**src/rtl/uart_pkg.sv**
```systemverilog
// Shared UART definitions used by both the receiver and the transmitter.
// Holds the frame-level state encoding and the line/frame constants.
package uart_pkg;

  typedef enum logic [1:0] {
    IDLE,
    START,
    DATA,
    STOP
  } uart_state_t;

  localparam int   DATA_BITS  = 8;
  localparam logic IDLE_LEVEL = 1'b1;

  // Clocks per oversample tick; integer division, so the baud error is the caller's concern.
  function automatic int calc_div(input int clk_freq, input int baud_rate, input int oversample);
    return clk_freq / (baud_rate * oversample);
  endfunction

endpackage

```
**src/rtl/uart_rx_sync.sv**
```systemverilog
// Two-flop synchronizer bringing the asynchronous serial line into the clk domain.
// Both flops reset to the idle line level so reset never looks like a start bit.
module uart_rx_sync
  import uart_pkg::*;
(
  input  logic clk,
  input  logic srst,
  input  logic d,
  output logic q
);

  logic [1:0] sync_reg;

  always_ff @(posedge clk or posedge srst) begin
    if (srst) begin
      sync_reg <= {2{IDLE_LEVEL}};
    end else begin
      sync_reg <= {sync_reg[0], d};
    end
  end

  assign q = sync_reg[1];

endmodule

```
**src/rtl/uart_rx.sv**
```systemverilog
// Oversampling UART receiver: 8 data bits, LSB first, one stop bit.
// Start bit is re-checked at mid-bit; a low stop bit flags frame_err and waits for line idle.
module uart_rx
  import uart_pkg::*;
#(
  parameter int CLK_FREQ   = 50_000_000,
  parameter int BAUD_RATE  = 2400,
  parameter int OVERSAMPLE = 16
) (
  input  logic       clk,
  input  logic       srst,
  input  logic       rx,
  output logic [7:0] data_out,
  output logic       valid,
  output logic       busy,
  output logic       frame_err
);

  localparam int DIV    = calc_div(CLK_FREQ, BAUD_RATE, OVERSAMPLE);
  localparam int DIV_W  = (DIV > 1) ? $clog2(DIV) : 1;
  localparam int TICK_W = (OVERSAMPLE > 1) ? $clog2(OVERSAMPLE) : 1;
  localparam int BIT_W  = $clog2(DATA_BITS);

  localparam logic [DIV_W-1:0]  DIV_LAST  = DIV_W'(DIV - 1);
  localparam logic [TICK_W-1:0] MID_TICK  = TICK_W'(OVERSAMPLE / 2 - 1);
  localparam logic [TICK_W-1:0] LAST_TICK = TICK_W'(OVERSAMPLE - 1);
  localparam logic [BIT_W-1:0]  LAST_BIT  = BIT_W'(DATA_BITS - 1);

  logic rx_s;

  uart_rx_sync u_sync (
    .clk  (clk),
    .srst (srst),
    .d    (rx),
    .q    (rx_s)
  );

  // Free-running sample-tick divider
  logic [DIV_W-1:0] div_reg;
  logic             tick;

  assign tick = (div_reg == DIV_LAST);

  always_ff @(posedge clk or posedge srst) begin
    if (srst) begin
      div_reg <= '0;
    end else if (tick) begin
      div_reg <= '0;
    end else begin
      div_reg <= div_reg + DIV_W'(1);
    end
  end

  uart_state_t            state_reg, state_next;
  logic [TICK_W-1:0]      tick_cnt_reg, tick_cnt_next;
  logic [BIT_W-1:0]       bit_idx_reg, bit_idx_next;
  logic [DATA_BITS-1:0]   shift_reg, shift_next;
  logic [DATA_BITS-1:0]   data_reg, data_next;
  logic                   valid_reg, valid_next;
  logic                   ferr_reg, ferr_next;
  // Set after a bad stop bit: remain in STOP until the line returns to idle
  logic                   brk_reg, brk_next;

  always_ff @(posedge clk or posedge srst) begin
    if (srst) begin
      state_reg    <= IDLE;
      tick_cnt_reg <= '0;
      bit_idx_reg  <= '0;
      shift_reg    <= '0;
      data_reg     <= '0;
      valid_reg    <= 1'b0;
      ferr_reg     <= 1'b0;
      brk_reg      <= 1'b0;
    end else begin
      state_reg    <= state_next;
      tick_cnt_reg <= tick_cnt_next;
      bit_idx_reg  <= bit_idx_next;
      shift_reg    <= shift_next;
      data_reg     <= data_next;
      valid_reg    <= valid_next;
      ferr_reg     <= ferr_next;
      brk_reg      <= brk_next;
    end
  end

  always_comb begin
    state_next    = state_reg;
    tick_cnt_next = tick_cnt_reg;
    bit_idx_next  = bit_idx_reg;
    shift_next    = shift_reg;
    data_next     = data_reg;
    valid_next    = 1'b0;
    ferr_next     = 1'b0;
    brk_next      = brk_reg;

    if (tick) begin
      case (state_reg)
        IDLE: begin
          if (rx_s != IDLE_LEVEL) begin
            state_next    = START;
            tick_cnt_next = '0;
          end
        end

        START: begin
          if (tick_cnt_reg == MID_TICK) begin
            if (rx_s != IDLE_LEVEL) begin
              state_next    = DATA;
              tick_cnt_next = '0;
              bit_idx_next  = '0;
            end else begin
              state_next = IDLE;
            end
          end else begin
            tick_cnt_next = tick_cnt_reg + TICK_W'(1);
          end
        end

        DATA: begin
          if (tick_cnt_reg == LAST_TICK) begin
            shift_next    = {rx_s, shift_reg[DATA_BITS-1:1]};
            tick_cnt_next = '0;
            if (bit_idx_reg == LAST_BIT) begin
              state_next = STOP;
              brk_next   = 1'b0;
            end else begin
              bit_idx_next = bit_idx_reg + BIT_W'(1);
            end
          end else begin
            tick_cnt_next = tick_cnt_reg + TICK_W'(1);
          end
        end

        STOP: begin
          if (brk_reg) begin
            if (rx_s == IDLE_LEVEL) begin
              state_next = IDLE;
              brk_next   = 1'b0;
            end
          end else if (tick_cnt_reg == LAST_TICK) begin
            if (rx_s == IDLE_LEVEL) begin
              data_next  = shift_reg;
              valid_next = 1'b1;
              state_next = IDLE;
            end else begin
              ferr_next = 1'b1;
              brk_next  = 1'b1;
            end
          end else begin
            tick_cnt_next = tick_cnt_reg + TICK_W'(1);
          end
        end

        default: begin
          state_next = IDLE;
        end
      endcase
    end
  end

  assign data_out  = data_reg;
  assign valid     = valid_reg;
  assign frame_err = ferr_reg;
  assign busy      = (state_reg != IDLE);

endmodule

```
**config.mk**
```make
export PLATFORM = ihp-sg13g2
export DESIGN_NAME = uart_rx
export DESIGN_NICKNAME = d
export VERILOG_FILES = /design/src/rtl/uart_pkg.sv /design/src/rtl/uart_rx_sync.sv /design/src/rtl/uart_rx.sv
export SDC_FILE = /design/constraint.sdc
export NUM_CORES = 1
export LEC_CHECK = 0
export ABC_AREA = 0
export BUFFER_PORTS_ARGS = -buffer_cell sg13g2_buf_4
export CAP_MARGIN = 30
export CELL_PAD_IN_SITES_DETAIL_PLACEMENT = 1
export CELL_PAD_IN_SITES_GLOBAL_PLACEMENT = 1
export CORE_MARGIN = 20
export CORE_UTILIZATION = 45
export CTS_CLUSTER_SIZE = 6
export DETAILED_ROUTE_END_ITERATION = 8
export PLACE_DENSITY_LB_ADDON = 0.08
export REMOVE_ABC_BUFFERS = 1
export SYNTH_ARGS = -nofsm -noshare
export SYNTH_HDL_FRONTEND = slang
export SYNTH_HIERARCHICAL = 1
export SYNTH_SLANG_ARGS = --single-unit
```
**constraint.sdc**
```tcl
create_clock -name clk -period 3.7 [get_ports clk]
set_clock_uncertainty 0.1 [all_clocks]
set_input_delay 0.37 -clock clk [delete_from_list [all_inputs] [get_ports clk]]
set_output_delay 0.37 -clock clk [all_outputs]
set_load 0.05 [all_outputs]
```
Word-level counts from Yosys, hierarchy flattened
Index checks and enable logic that the tools add are counted.
{ "op_classes": {"bitwise_logic": 1, "mux": 35, "eq_ne": 16, "add_sub_neg": 3, "n_reduce_logical": 10} }
{ "op_table": {"columns": ["op", "count"], "rows": [
  ["$mux 4", 5],
  ["$mux 2", 8],
  ["$ne 2x2->1 const B", 8],
  ["$pmux 4 s4", 1],
  ["$mux 1", 13],
  ["$mux 3", 4],
  ["$reduce_and 6->1", 2],
  ["$add 11x1->11 const B", 1],
  ["$eq 11x11->1 const B", 1],
  ["$mux 11", 1],
  ["$pmux 2 s4", 1],
  ["$pmux 3 s2", 1],
  ["$reduce_and 3->1", 2],
  ["$reduce_bool 2->1", 3],
  ["$reduce_and 5->1", 1],
  ["$add 4x1->4 const B", 1],
  ["$eq 2x2->1 const B", 2],
  ["$eq 4x3->1 const B", 1],
  ["$eq 4x4->1 const B", 1],
  ["$reduce_and 4->1", 1],
  ["$add 3x1->3 const B", 1],
  ["$eq 3x3->1 const B", 1],
  ["$ne 3x3->1 const B", 1],
  ["$eq 2x1->1 const B", 1],
  ["other kinds (3)", 3]
]} }
{ "word_totals": {"in_bits": 3, "elab_cells": 75, "register_bits": 41} }

Logic depth before layout (Yosys ltp)
Gate-level depths: netlist of the first run.
{ "logic_depth": {"ltp_word": 5, "depth_mapped": 8, "ltp_nobuf": 5} }

By module
Netlist of the first run, hierarchy kept.
{ "by_module_without_submodules": {"columns": ["module", "area_per_inst_um2", "n_inst", "cells_each"], "rows": [
  ["uart_rx", 3499.8, 1, 186],
  ["uart_rx_sync", 119.8, 1, 5]
]} }

Worst setup path before layout of the first run
Ideal clock, no wire load.
{ "synth_timing": {"kind": "reg-to-reg", "startpoint": "register tick_cnt_reg[3]", "endpoint": "register shift_reg[0]", "path_slack_ns": 2.412, "setup_ns": 0.122, "period_less_slack_ns": 1.288, "path_stages_with_launch": 8, "arrival_ns": 1.066, "path_buffers": 3, "path_cell_list": "dfrbpq_1 buf_2 and4_1 buf_8 nor2b_1 and4_1 buf_2 mux2_1"} }
{ "synth_via": {"elab_chain_cells": 2} }
{ "synth_rtl": {"columns": ["item", "line_no", "rtl"], "rows": [
  ["from (decl)", "uart_rx.sv:55", "logic [TICK_W-1:0] tick_cnt_reg, tick_cnt_next;"],
  ["from (signal assigned)", "uart_rx.sv:76", "tick_cnt_reg <= tick_cnt_next;"],
  ["$eq 4x4->1", "uart_rx.sv:120", "if (tick_cnt_reg == LAST_TICK) begin"],
  ["$reduce_and 3->1 (no source line)", null, null],
  ["to (signal assigned)", "uart_rx.sv:78", "shift_reg <= shift_next;"],
  ["to (decl)", "uart_rx.sv:57", "logic [DATA_BITS-1:0] shift_reg, shift_next;"]
]} }
No other way between the ends.
A chain may end at the register's enable or synchronous reset.

Final worst setup path of the first run
{ "layout_timing": {"startpoint": "register div_reg[9]", "endpoint": "register data_reg[5], in the netlist data_out[5]"} }
{ "layout_via": {"elab_chain_cells": 2} }
{ "layout_rtl": {"columns": ["item", "line_no", "rtl"], "rows": [
  ["from (decl)", "uart_rx.sv:39", "logic [DIV_W-1:0] div_reg;"],
  ["from (signal assigned)", "uart_rx.sv:50", "div_reg <= div_reg + DIV_W'(1);"],
  ["$eq 11x11->1", "uart_rx.sv:42", "assign tick = (div_reg == DIV_LAST);"],
  ["$reduce_and 5->1 (no source line)", null, null],
  ["to (signal assigned)", "uart_rx.sv:79", "data_reg <= data_next;"],
  ["to (decl)", "uart_rx.sv:58", "logic [DATA_BITS-1:0] data_reg, data_next;"]
]} }
No other way between the ends.

==> results of run 1 <==
[critical path, stage by stage, from the launching register on]
cell      delay [ps]
dfrbpq_1         210
nand2b_2         130
nor4_2           230
and2_1           150
nand4_1          540
mux2_1           250
[through the flow]
step | setup slack [ps] | hold WS [ps] | total power [mW] | utilization (%)
final | 1980 | 102 | 0.805 | 50.7
after global routing | 1840 | 110 | 0.830 | 50.7
after CTS | 1970 | 107 | 0.812 | 50.7
after detailed placement | 1950 | 88.0 | 0.612 | 48.6
after global placement | 2050 | 89.8 | 0.612 | 48.6
after floorplan | 2150 | 83.6 | 0.608 | -
[synth_stat cells, drive strengths merged]
| cell | n | area share [%] |
|---|---|---|
| dfrbpq | 41 | 55 |
| and2 | 4 | 1.0 |
| xnor2 | 7 | 2.8 |
| a21oi | 9 | 2.3 |
| nand2 | 8 | 1.6 |
| nand4 | 3 | 0.90 |
| nand3b | 1 | 0.35 |
| xor2 | 2 | 0.80 |
| o21ai | 16 | 4.0 |
| and3 | 3 | 1.1 |
| nor2 | 14 | 2.8 |
| nor3 | 2 | 0.50 |
| nor4 | 5 | 1.8 |
| or3 | 2 | 0.70 |
| a221oi | 1 | 0.40 |
| and4 | 4 | 1.6 |
| or4 | 1 | 0.40 |
| nand2b | 8 | 2.2 |
| nor2b | 5 | 1.3 |
| inv | 15 | 2.4 |
| or2 | 1 | 0.25 |
| buf | 9 | 3.5 |
| a22oi | 4 | 1.2 |
| nand3 | 9 | 2.3 |
| mux2 | 17 | 8.5 |
[cells by family after synthesis]
logic type                Yosys count
xor gates and xnor gates            9
and+or+nand+nor                    70
DFF                                41
muxes                              17
AOI/OAI and AO/OA                  30
buffers and inverters              24
[power groups by stage]
stage	sequential [mW]	clock [mW]	combinational (mW)
after floorplan	0.601	0	0.00622
after global placement	0.601	0	0.0109
after detailed placement	0.601	0	0.0113
after CTS	0.593	0.208	0.0113
after global routing	0.593	0.225	0.0123
final	0.594	0.201	0.0108
[cell type report]
| cell class | instances | area [um2] | share of cell area, % |
|---|---|---|---|
| inverter | 15 | 87.1 | 2.21 |
| clock inverter | 7 | 38.1 | 0.967 |
| sequential | 41 | 2010 | 51.0 |
| timing repair buffer | 25 | 276 | 7.00 |
| multi-input combinational | 126 | 1400 | 35.5 |
| clock buffer | 9 | 131 | 3.32 |
[routing by layer]
metal   routed length, um  global-route usage [%]
Metal5                  0                       0
Metal4                 53                       0
Metal3               2500                    7.74
Metal2               3160                    13.5
[how the worst max path moves through the flow]
stage,slack [ps],depth (start not counted),endpoint,from
2_1_floorplan,2150,5,data_out[0]$_DFFE_PP0P_,div_reg[9]$_DFF_PP0_
3_3_place_gp,2050,5,data_out[4]$_DFFE_PP0P_,div_reg[9]$_DFF_PP0_
3_5_place_dp,1950,5,data_out[5]$_DFFE_PP0P_,div_reg[9]$_DFF_PP0_
5_1_grt,1840,5,data_out[0]$_DFFE_PP0P_,div_reg[9]$_DFF_PP0_
6_report,1980,5,data_out[5]$_DFFE_PP0P_,div_reg[9]$_DFF_PP0_
4_1_cts,1970,5,data_out[0]$_DFFE_PP0P_,div_reg[9]$_DFF_PP0_
==> results.sh, run 1 <==
export IMPL_drc=0
export IMPL_min_to="u_sync/sync_reg[1]$_DFF_PP1_"
export IMPL_grt_pass1_wl_um=9600
export IMPL_reg2reg_setup_slack_ps=1980
export IMPL_peakVddDrop_mv=1.22
export IMPL_reg2reg_depth=5
export IMPL_fmax_mhz=582
export IMPL_cp_start_kind="flip-flop"
export IMPL_grt_antenna_before_repair=0
export IMPL_vias_per_cell=6.38
export IMPL_coreArea_um2=7760
export IMPL_p_int_uw=691
export IMPL_switching_share_pct=14.1
export IMPL_fp_dieW_um=130
export IMPL_clockBufferDepth=2
export IMPL_firstDrtPassIters=4
export IMPL_final_common_cell="dfrbpq_1"
export IMPL_synth_simple_area_share_pct=18.6
export IMPL_synth_comb_area_leader="simple AND/OR/NAND/NOR gates"
export IMPL_synth_compound_area_share_pct=7.87
export IMPL_hold_buffers=0
export IMPL_die_area_um2=16800
export IMPL_cts_buffers=9
export IMPL_yosys_warnings=4
export IMPL_power_leakage_nw=239
export IMPL_endpoint_kind="flip-flop"
export IMPL_tightest_slew_ps=640
export IMPL_wire_per_inst_um=25.6
export IMPL_ys_ff_latch=41
export IMPL_grt_use_total_pct=5.12
export IMPL_critPathKind="flip-flop to flip-flop"
export IMPL_grt_max_degree=9
export IMPL_hold_path_class="flip-flop to flip-flop"
export IMPL_min_from="u_sync/sync_reg[0]$_DFF_PP1_"
export IMPL_drt_iter0_drc=64
export IMPL_final_cell_area_um2=3940
export IMPL_fp_row_count=23
export IMPL_num_vias=1423
export IMPL_ys_types=31
export IMPL_htreeDepth=3
export IMPL_arrival_ps=1730
export IMPL_clkTransAtPathRegs_ps=50
export IMPL_r2r_end="data_out[5]$_DFFE_PP0P_"
export IMPL_cts_tree="built"
export IMPL_drv_fanout=0
export IMPL_rsz0062_at_grt="no"
export IMPL_slew_headroom_pct=74.5
export IMPL_drive_gt1_share_pct=12.1
export IMPL_hold_path_depth=0
export IMPL_cp_required_ps=3710
export IMPL_final_max_slew_viol_count=0
export IMPL_crit_fanout=8
export IMPL_io_pins=14
export IMPL_grt_pass1_vias=1532
export IMPL_tap_cells=0
export IMPL_cts_root_buf="buf_4"
export IMPL_r2r_start="div_reg[9]$_DFF_PP0_"
export IMPL_clkPwrFrac_pct=24.9
export IMPL_gp_congestion=0.487
export IMPL_fin_cells=223
export IMPL_largest_reg_flops=11
export IMPL_initial_core_util_pct=46.6
export IMPL_cts_resized=0
export IMPL_cts_setup_buffers=0
export IMPL_final_hold_viol_count=0
export IMPL_insertedDiodeCount=0
export IMPL_p_switching_uw=114
export IMPL_seq_area_frac_synth_pct=55.5
export IMPL_dp_hpwl_um=4330
export IMPL_yosys_area_share_xor_xnor_pct=3.61
export IMPL_ant_nets=0
export IMPL_power_frac_comb_pct=1.3
export IMPL_finalNetCount=221
export IMPL_min_period_ps=1720
export IMPL_outcome="complete, no violations"
export IMPL_setup_violations=0
export IMPL_die_y_um=130
export IMPL_finalWirelength_um=5720
export IMPL_portBuffers=13
export IMPL_power_frac_seq_pct=73.7
export IMPL_clock_latency_ps=230
export IMPL_fillerInstances=509
export IMPL_syn_area_um2=3620
export IMPL_maxCapViolations=0
export IMPL_placed_cells=207
export IMPL_syn2layout_area_growth_pct=8.82
export IMPL_synthMuxAreaShare_pct=8.52
export IMPL_p_per_area_nw_per_um2=204
export IMPL_place_area_um2=3770
export IMPL_mostFrequentLayoutCells="41 x dfrbpq_1, 22 x buf_4, 19 x inv_1, 17 x mux2_1, 16 x o21ai_1"
export IMPL_gr_total_overflow=0
export IMPL_period_share_pct=46.4
export IMPL_setup_tns_final_ps=0
export IMPL_cts_sinks=41
export IMPL_syn_inst=191
export IMPL_synth_area_per_cell_um2=19.0
Note: power is estimated with default switching activity, not from simulation.
==> run 2: changes to the inputs <==
clock period = 1.6 ns   (was 3.7 ns; I/O delays follow)
==> run 2 against run 1 <==
  * Core utilization is 0.63 points higher
  * Cell area is 1.2% higher
  * First-iteration DRC count is 27% lower
  * Power is 130% higher
  * Critical path depth is 1 higher
  * Sequential share of layout area is 0.63 points lower
  * Clock power is 130% higher
  * Sequential power is 130% higher
  * Non-clock buffer count is 5 higher
  * Count of clock-buffer cells in the layout stayed put
  * Register-to-register slack worse by 1800 ps
  * Highest routed layer unchanged
==> results.sh, run 2 (synthesized netlist as in run 1, its figures left out) <==
export IMPL_metal3_usage_pct=7.64
export IMPL_fp_row_count=23
export IMPL_dp_hpwl_um=4280
export IMPL_min_period_ps=1450
export IMPL_cp_required_ps=1610
export IMPL_final_common_cell="dfrbpq_1"
export IMPL_insertedDiodeCount=0
export IMPL_period_share_pct=90.9
export IMPL_final_hold_viol_count=0
export IMPL_die_y_um=130
export IMPL_fmax_mhz=688
export IMPL_cts_resized=0
export IMPL_peakVddDrop_mv=3.03
export IMPL_final_max_slew_viol_count=0
export IMPL_grt_use_total_pct=5.00
export IMPL_clkTransAtPathRegs_ps=40
export IMPL_coreArea_um2=7760
export IMPL_drive_gt1_share_pct=12.7
export IMPL_vias_per_cell=6.22
export IMPL_io_pins=14
export IMPL_drt_iter0_drc=47
export IMPL_power_leakage_nw=232
export IMPL_arrival_ps=1460
export IMPL_drc=0
export IMPL_critPathKind="flip-flop to flip-flop"
export IMPL_num_vias=1418
export IMPL_gp_congestion=0.490
export IMPL_htreeDepth=3
export IMPL_cts_tree="built"
export IMPL_crit_fanout=8
export IMPL_p_per_area_nw_per_um2=468
export IMPL_clock_latency_ps=230
export IMPL_cts_sinks=41
export IMPL_finalNetCount=226
export IMPL_fillerInstances=515
export IMPL_metal2Wirelength_um=3160
export IMPL_cts_buffers=9
export IMPL_tightest_slew_ps=286
export IMPL_gr_usage_metal4_pct=0
export IMPL_grt_pass1_vias=1549
export IMPL_setup_tns_final_ps=0
export IMPL_grt_max_degree=9
export IMPL_wl_metal4_um=46
export IMPL_grt_pass1_wl_um=9550
export IMPL_p_total_mw=1.86
export IMPL_gr_total_overflow=0
export IMPL_endpoint_kind="flip-flop"
export IMPL_mostFrequentLayoutCells="41 x dfrbpq_1, 22 x buf_4, 19 x inv_1, 17 x mux2_1, 16 x o21ai_1"
export IMPL_setup_violations=0
export IMPL_finalWirelength_um=5650
export IMPL_wire_per_inst_um=24.8
export IMPL_largest_reg_flops=11
export IMPL_die_area_um2=16800
export IMPL_drv_fanout=0
export IMPL_hold_path_class="input port to asynchronous set/reset pin"
export IMPL_wl_metal3_um=2440
export IMPL_cp_start_kind="flip-flop"
export IMPL_maxCapViolations=0
export IMPL_cts_setup_buffers=0
export IMPL_ant_nets=0
export IMPL_cts_root_buf="buf_4"
export IMPL_gr_usage_metal2_pct=13.1
export IMPL_syn2layout_area_growth_pct=10.2
export IMPL_grt_antenna_before_repair=0
export IMPL_clockBufferDepth=2
export IMPL_outcome="complete, no violations"
export IMPL_portBuffers=13
export IMPL_slew_headroom_pct=88.6
export IMPL_initial_core_util_pct=46.6
export IMPL_busiest_layer="Metal2"
export IMPL_tap_cells=0
export IMPL_fp_dieW_um=130
export IMPL_firstDrtPassIters=4
export IMPL_rsz0062_at_grt="no"
## run 2: critical path, cell delays in order (launching register included)
cell      delay [ps]
dfrbpq_1         250
nor2b_1          140
and3_1           190
and2_1           170
nand4_1          120
buf_1            190
mux2_1           170
## run 2: worst paths after layout
kind / cells past startpoint / slack, ps / start / to
setup / recovery: 6 / 150 / div_reg[0]$_DFF_PP0_ / data_out[0]$_DFFE_PP0P_
hold / removal: 2 / 30 / srst / u_sync/sync_reg[1]$_DFF_PP1_
setup reg to reg: 6 / 150 / div_reg[0]$_DFF_PP0_ / data_out[0]$_DFFE_PP0P_
hold reg to reg: 0 / 100 / u_sync/sync_reg[0]$_DFF_PP1_ / u_sync/sync_reg[1]$_DFF_PP1_
max in group asynchronous: 4 / 800 / srst / data_out[1]$_DFFE_PP0P_
min in group clk: 0 / 100 / u_sync/sync_reg[0]$_DFF_PP1_ / u_sync/sync_reg[1]$_DFF_PP1_
## run 2: power breakdown
| part | switching (mW) | internal, mW |
|---|---|---|
| logic | 0.0193 | 0.00848 |
| registers | 0.000382 | 1.37 |
| clock network | 0.245 | 0.220 |
## run 2: timing repair
item                                   in CTS  in global routing
hold buffers                                1                  0
endpoints found under the hold margin       1                  0
setup endpoints to repair                   0                  0
## run 2: area by class of cell
| cell class | instances | area, um2 | area share [%] |
|---|---|---|---|
| Sequential cell | 41 | 2010 | 50.4 |
| Inverter | 15 | 87.1 | 2.18 |
| Multi-Input combinational cell | 126 | 1400 | 35.1 |
| Clock inverter | 7 | 38.1 | 0.955 |
| Timing Repair Buffer | 30 | 325 | 8.14 |
| Clock buffer | 9 | 131 | 3.28 |
## run 2: stage by stage
step | hold WS [ps] | cell area [um2] | instances | setup slack [ps] | utilization [%]
2_1_floorplan | 83.6 | 3490 | 182 | 46.9 | -
3_3_place_gp | 86.7 | 3800 | 211 | 203 | 49.0
3_5_place_dp | 85.6 | 3800 | 211 | 154 | 49.0
4_1_cts | 20.7 | 3990 | 228 | 138 | 51.4
5_1_grt | 5.05 | 3990 | 228 | 35.3 | 51.4
6_report | 31.8 | 3990 | 228 | 146 | 51.4
## run 2: per-layer routing
layer   part of all wire (%)  vias up
Metal2                    56      645
Metal5                     0        -
Metal3                    43        8
Metal1                     -      765
Metal4                  0.81        0
==> run 3: changes to the inputs <==
CORE_ASPECT_RATIO = 0.75   (was unset)
CTS_BUF_LIST = sg13g2_buf_8 sg13g2_buf_16   (was unset)
==> run 3 against run 2 <==
  * Die area increased by 0.44%
  * Global-route usage grew 0.38 points
  * Count of clock-buffer cells in the layout did not move
  * Maximum frequency decreased by 0.88%
  * Largest power group unchanged
==> results.sh, run 3 (synthesized netlist as in run 1, its figures left out) <==
export IMPL_outcome="complete, no violations"
export IMPL_cts_tree="built"
export IMPL_maxCapViolations=0
export IMPL_dp_hpwl_um=4670
export IMPL_cts_sinks=41
export IMPL_portBuffers=13
export IMPL_final_hold_viol_count=0
export IMPL_final_common_cell="dfrbpq_1"
export IMPL_min_period_ps=1470
export IMPL_period_share_pct=91.7
export IMPL_multi_input_area_um2=1400
export IMPL_clockBufferDepth=2
export IMPL_final_max_slew_viol_count=0
export IMPL_cp_required_ps=1550
export IMPL_drc=0
export IMPL_clkTransAtPathRegs_ps=30
export IMPL_finalNetCount=226
export IMPL_fillerInstances=477
export IMPL_htreeDepth=3
export IMPL_grt_use_total_pct=5.38
export IMPL_die_y_um=118
export IMPL_busiest_layer="Metal2"
export IMPL_fp_dieW_um=144
export IMPL_crit_fanout=8
export IMPL_slowest_stage="nor4_2"
export IMPL_fp_row_count=19
export IMPL_fin_cells=228
export IMPL_tap_cells=0
export IMPL_cts_root_buf="buf_8"
export IMPL_wire_per_inst_um=27.1
export IMPL_cts_buffers=9
export IMPL_slew_headroom_pct=87.5
export IMPL_largest_reg_flops=11
export IMPL_rsz0062_at_grt="no"
export IMPL_tightest_slew_ps=314
export IMPL_fmax_mhz=682
export IMPL_insertedDiodeCount=0
export IMPL_critPathKind="flip-flop to flip-flop"
export IMPL_placed_cells=211
export IMPL_finalWirelength_um=6190
export IMPL_hold_path_class="input port to asynchronous set/reset pin"
export IMPL_utilization_pct=55.0
export IMPL_coreArea_um2=7410
export IMPL_gr_usage_metal4_pct=0
export IMPL_metal3_usage_pct=8.87
export IMPL_gr_usage_metal2_pct=13.0
export IMPL_num_vias=1496
export IMPL_grt_pass1_vias=1577
export IMPL_p_per_area_nw_per_um2=518
export IMPL_syn2layout_area_growth_pct=12.5
export IMPL_initial_core_util_pct=48.8
export IMPL_peakVddDrop_mv=3.43
export IMPL_io_pins=14
export IMPL_cp_slowest_stage_delay_ps=230
export IMPL_drt_iter0_drc=90
export IMPL_gp_congestion=0.492
export IMPL_whs_ps=91.8
export IMPL_seq_area_um2=2010
export IMPL_firstDrtPassIters=4
export IMPL_endpoint_kind="flip-flop"
export IMPL_grt_pass1_wl_um=9990
export IMPL_setup_violations=0
export IMPL_path_cells="or2_1 > nor4_2 > and2_1 > nand4_1 > buf_1 > mux2_1"
export IMPL_cts_resized=0
export IMPL_die_area_um2=16900
export IMPL_cp_start_kind="flip-flop"
export IMPL_ant_nets=0
export IMPL_vias_per_cell=6.56
export IMPL_grt_max_degree=9
export IMPL_drv_fanout=0
export IMPL_grt_antenna_before_repair=0
export IMPL_power_leakage_nw=209
export IMPL_setup_tns_final_ps=0
export IMPL_arrival_ps=1420
export IMPL_mostFrequentLayoutCells="41 x dfrbpq_1, 19 x inv_1, 17 x mux2_1, 16 x o21ai_1, 15 x buf_1"
export IMPL_clock_latency_ps=170
export IMPL_drive_gt1_share_pct=12.3
export IMPL_gr_total_overflow=0
## run 3: path summary, 6_finish.rpt
check                                                   from                           end  slack, ps  cells after the start
worst max-delay path                    div_reg[6]$_DFF_PP0_       data_out[4]$_DFFE_PP0P_        130                      6
worst min-delay path                                    srst  u_sync/sync_reg[0]$_DFF_PP1_         90                      2
worst max register to register          div_reg[6]$_DFF_PP0_       data_out[4]$_DFFE_PP0P_        130                      6
worst min register to register  u_sync/sync_reg[0]$_DFF_PP1_  u_sync/sync_reg[1]$_DFF_PP1_         90                      0
max in group asynchronous                               srst      shift_reg[3]$_DFFE_PP0P_        770                      4
min in group clk                u_sync/sync_reg[0]$_DFF_PP1_  u_sync/sync_reg[1]$_DFF_PP1_         90                      0
## run 3: stage by stage
stage / power (mW) / worst slack (ps) / area [um2]
3_3_place_gp: 1.42 / 211 / 3810
5_1_grt: 2.17 / 70.0 / 4070
2_1_floorplan: 1.41 / 46.9 / 3490
4_1_cts: 2.13 / 127 / 4070
3_5_place_dp: 1.42 / 129 / 3810
6_report: 2.11 / 133 / 4070
## run 3: timing repair
item,4_1_cts,5_1_grt
hold buffers,1,0
hold endpoints to repair,1,0
setup buffers,0,0
## run 3: per-layer routing
metal   routed length [um]  vias up
Metal5                   0        -
Metal2                3350      720
Metal1                   -      759
Metal4                  58        0
Metal3                2770       17
## run 3: layout make-up
cell class	instances	share of cell area, %
Sequential cell	41	49.3
Timing Repair Buffer	30	8.06
Inverter	15	2.14
Clock buffer	9	5.21
Multi-Input combinational cell	126	34.3
Clock inverter	7	0.935
## run 3: worst max-delay path: cells and delay by family, from the launching register on
kind	cells	cell delay (ps)
buffers and inverters	1	220
AND/OR/NAND/NOR	4	650
multiplexers	1	180
flip-flops	1	210
## run 3: report_power, final
part / internal [mW] / switching [mW]
combinational: 0.00901 / 0.0200
clock: 0.426 / 0.277
sequential: 1.38 / 0.000400
total: 1.81 / 0.298
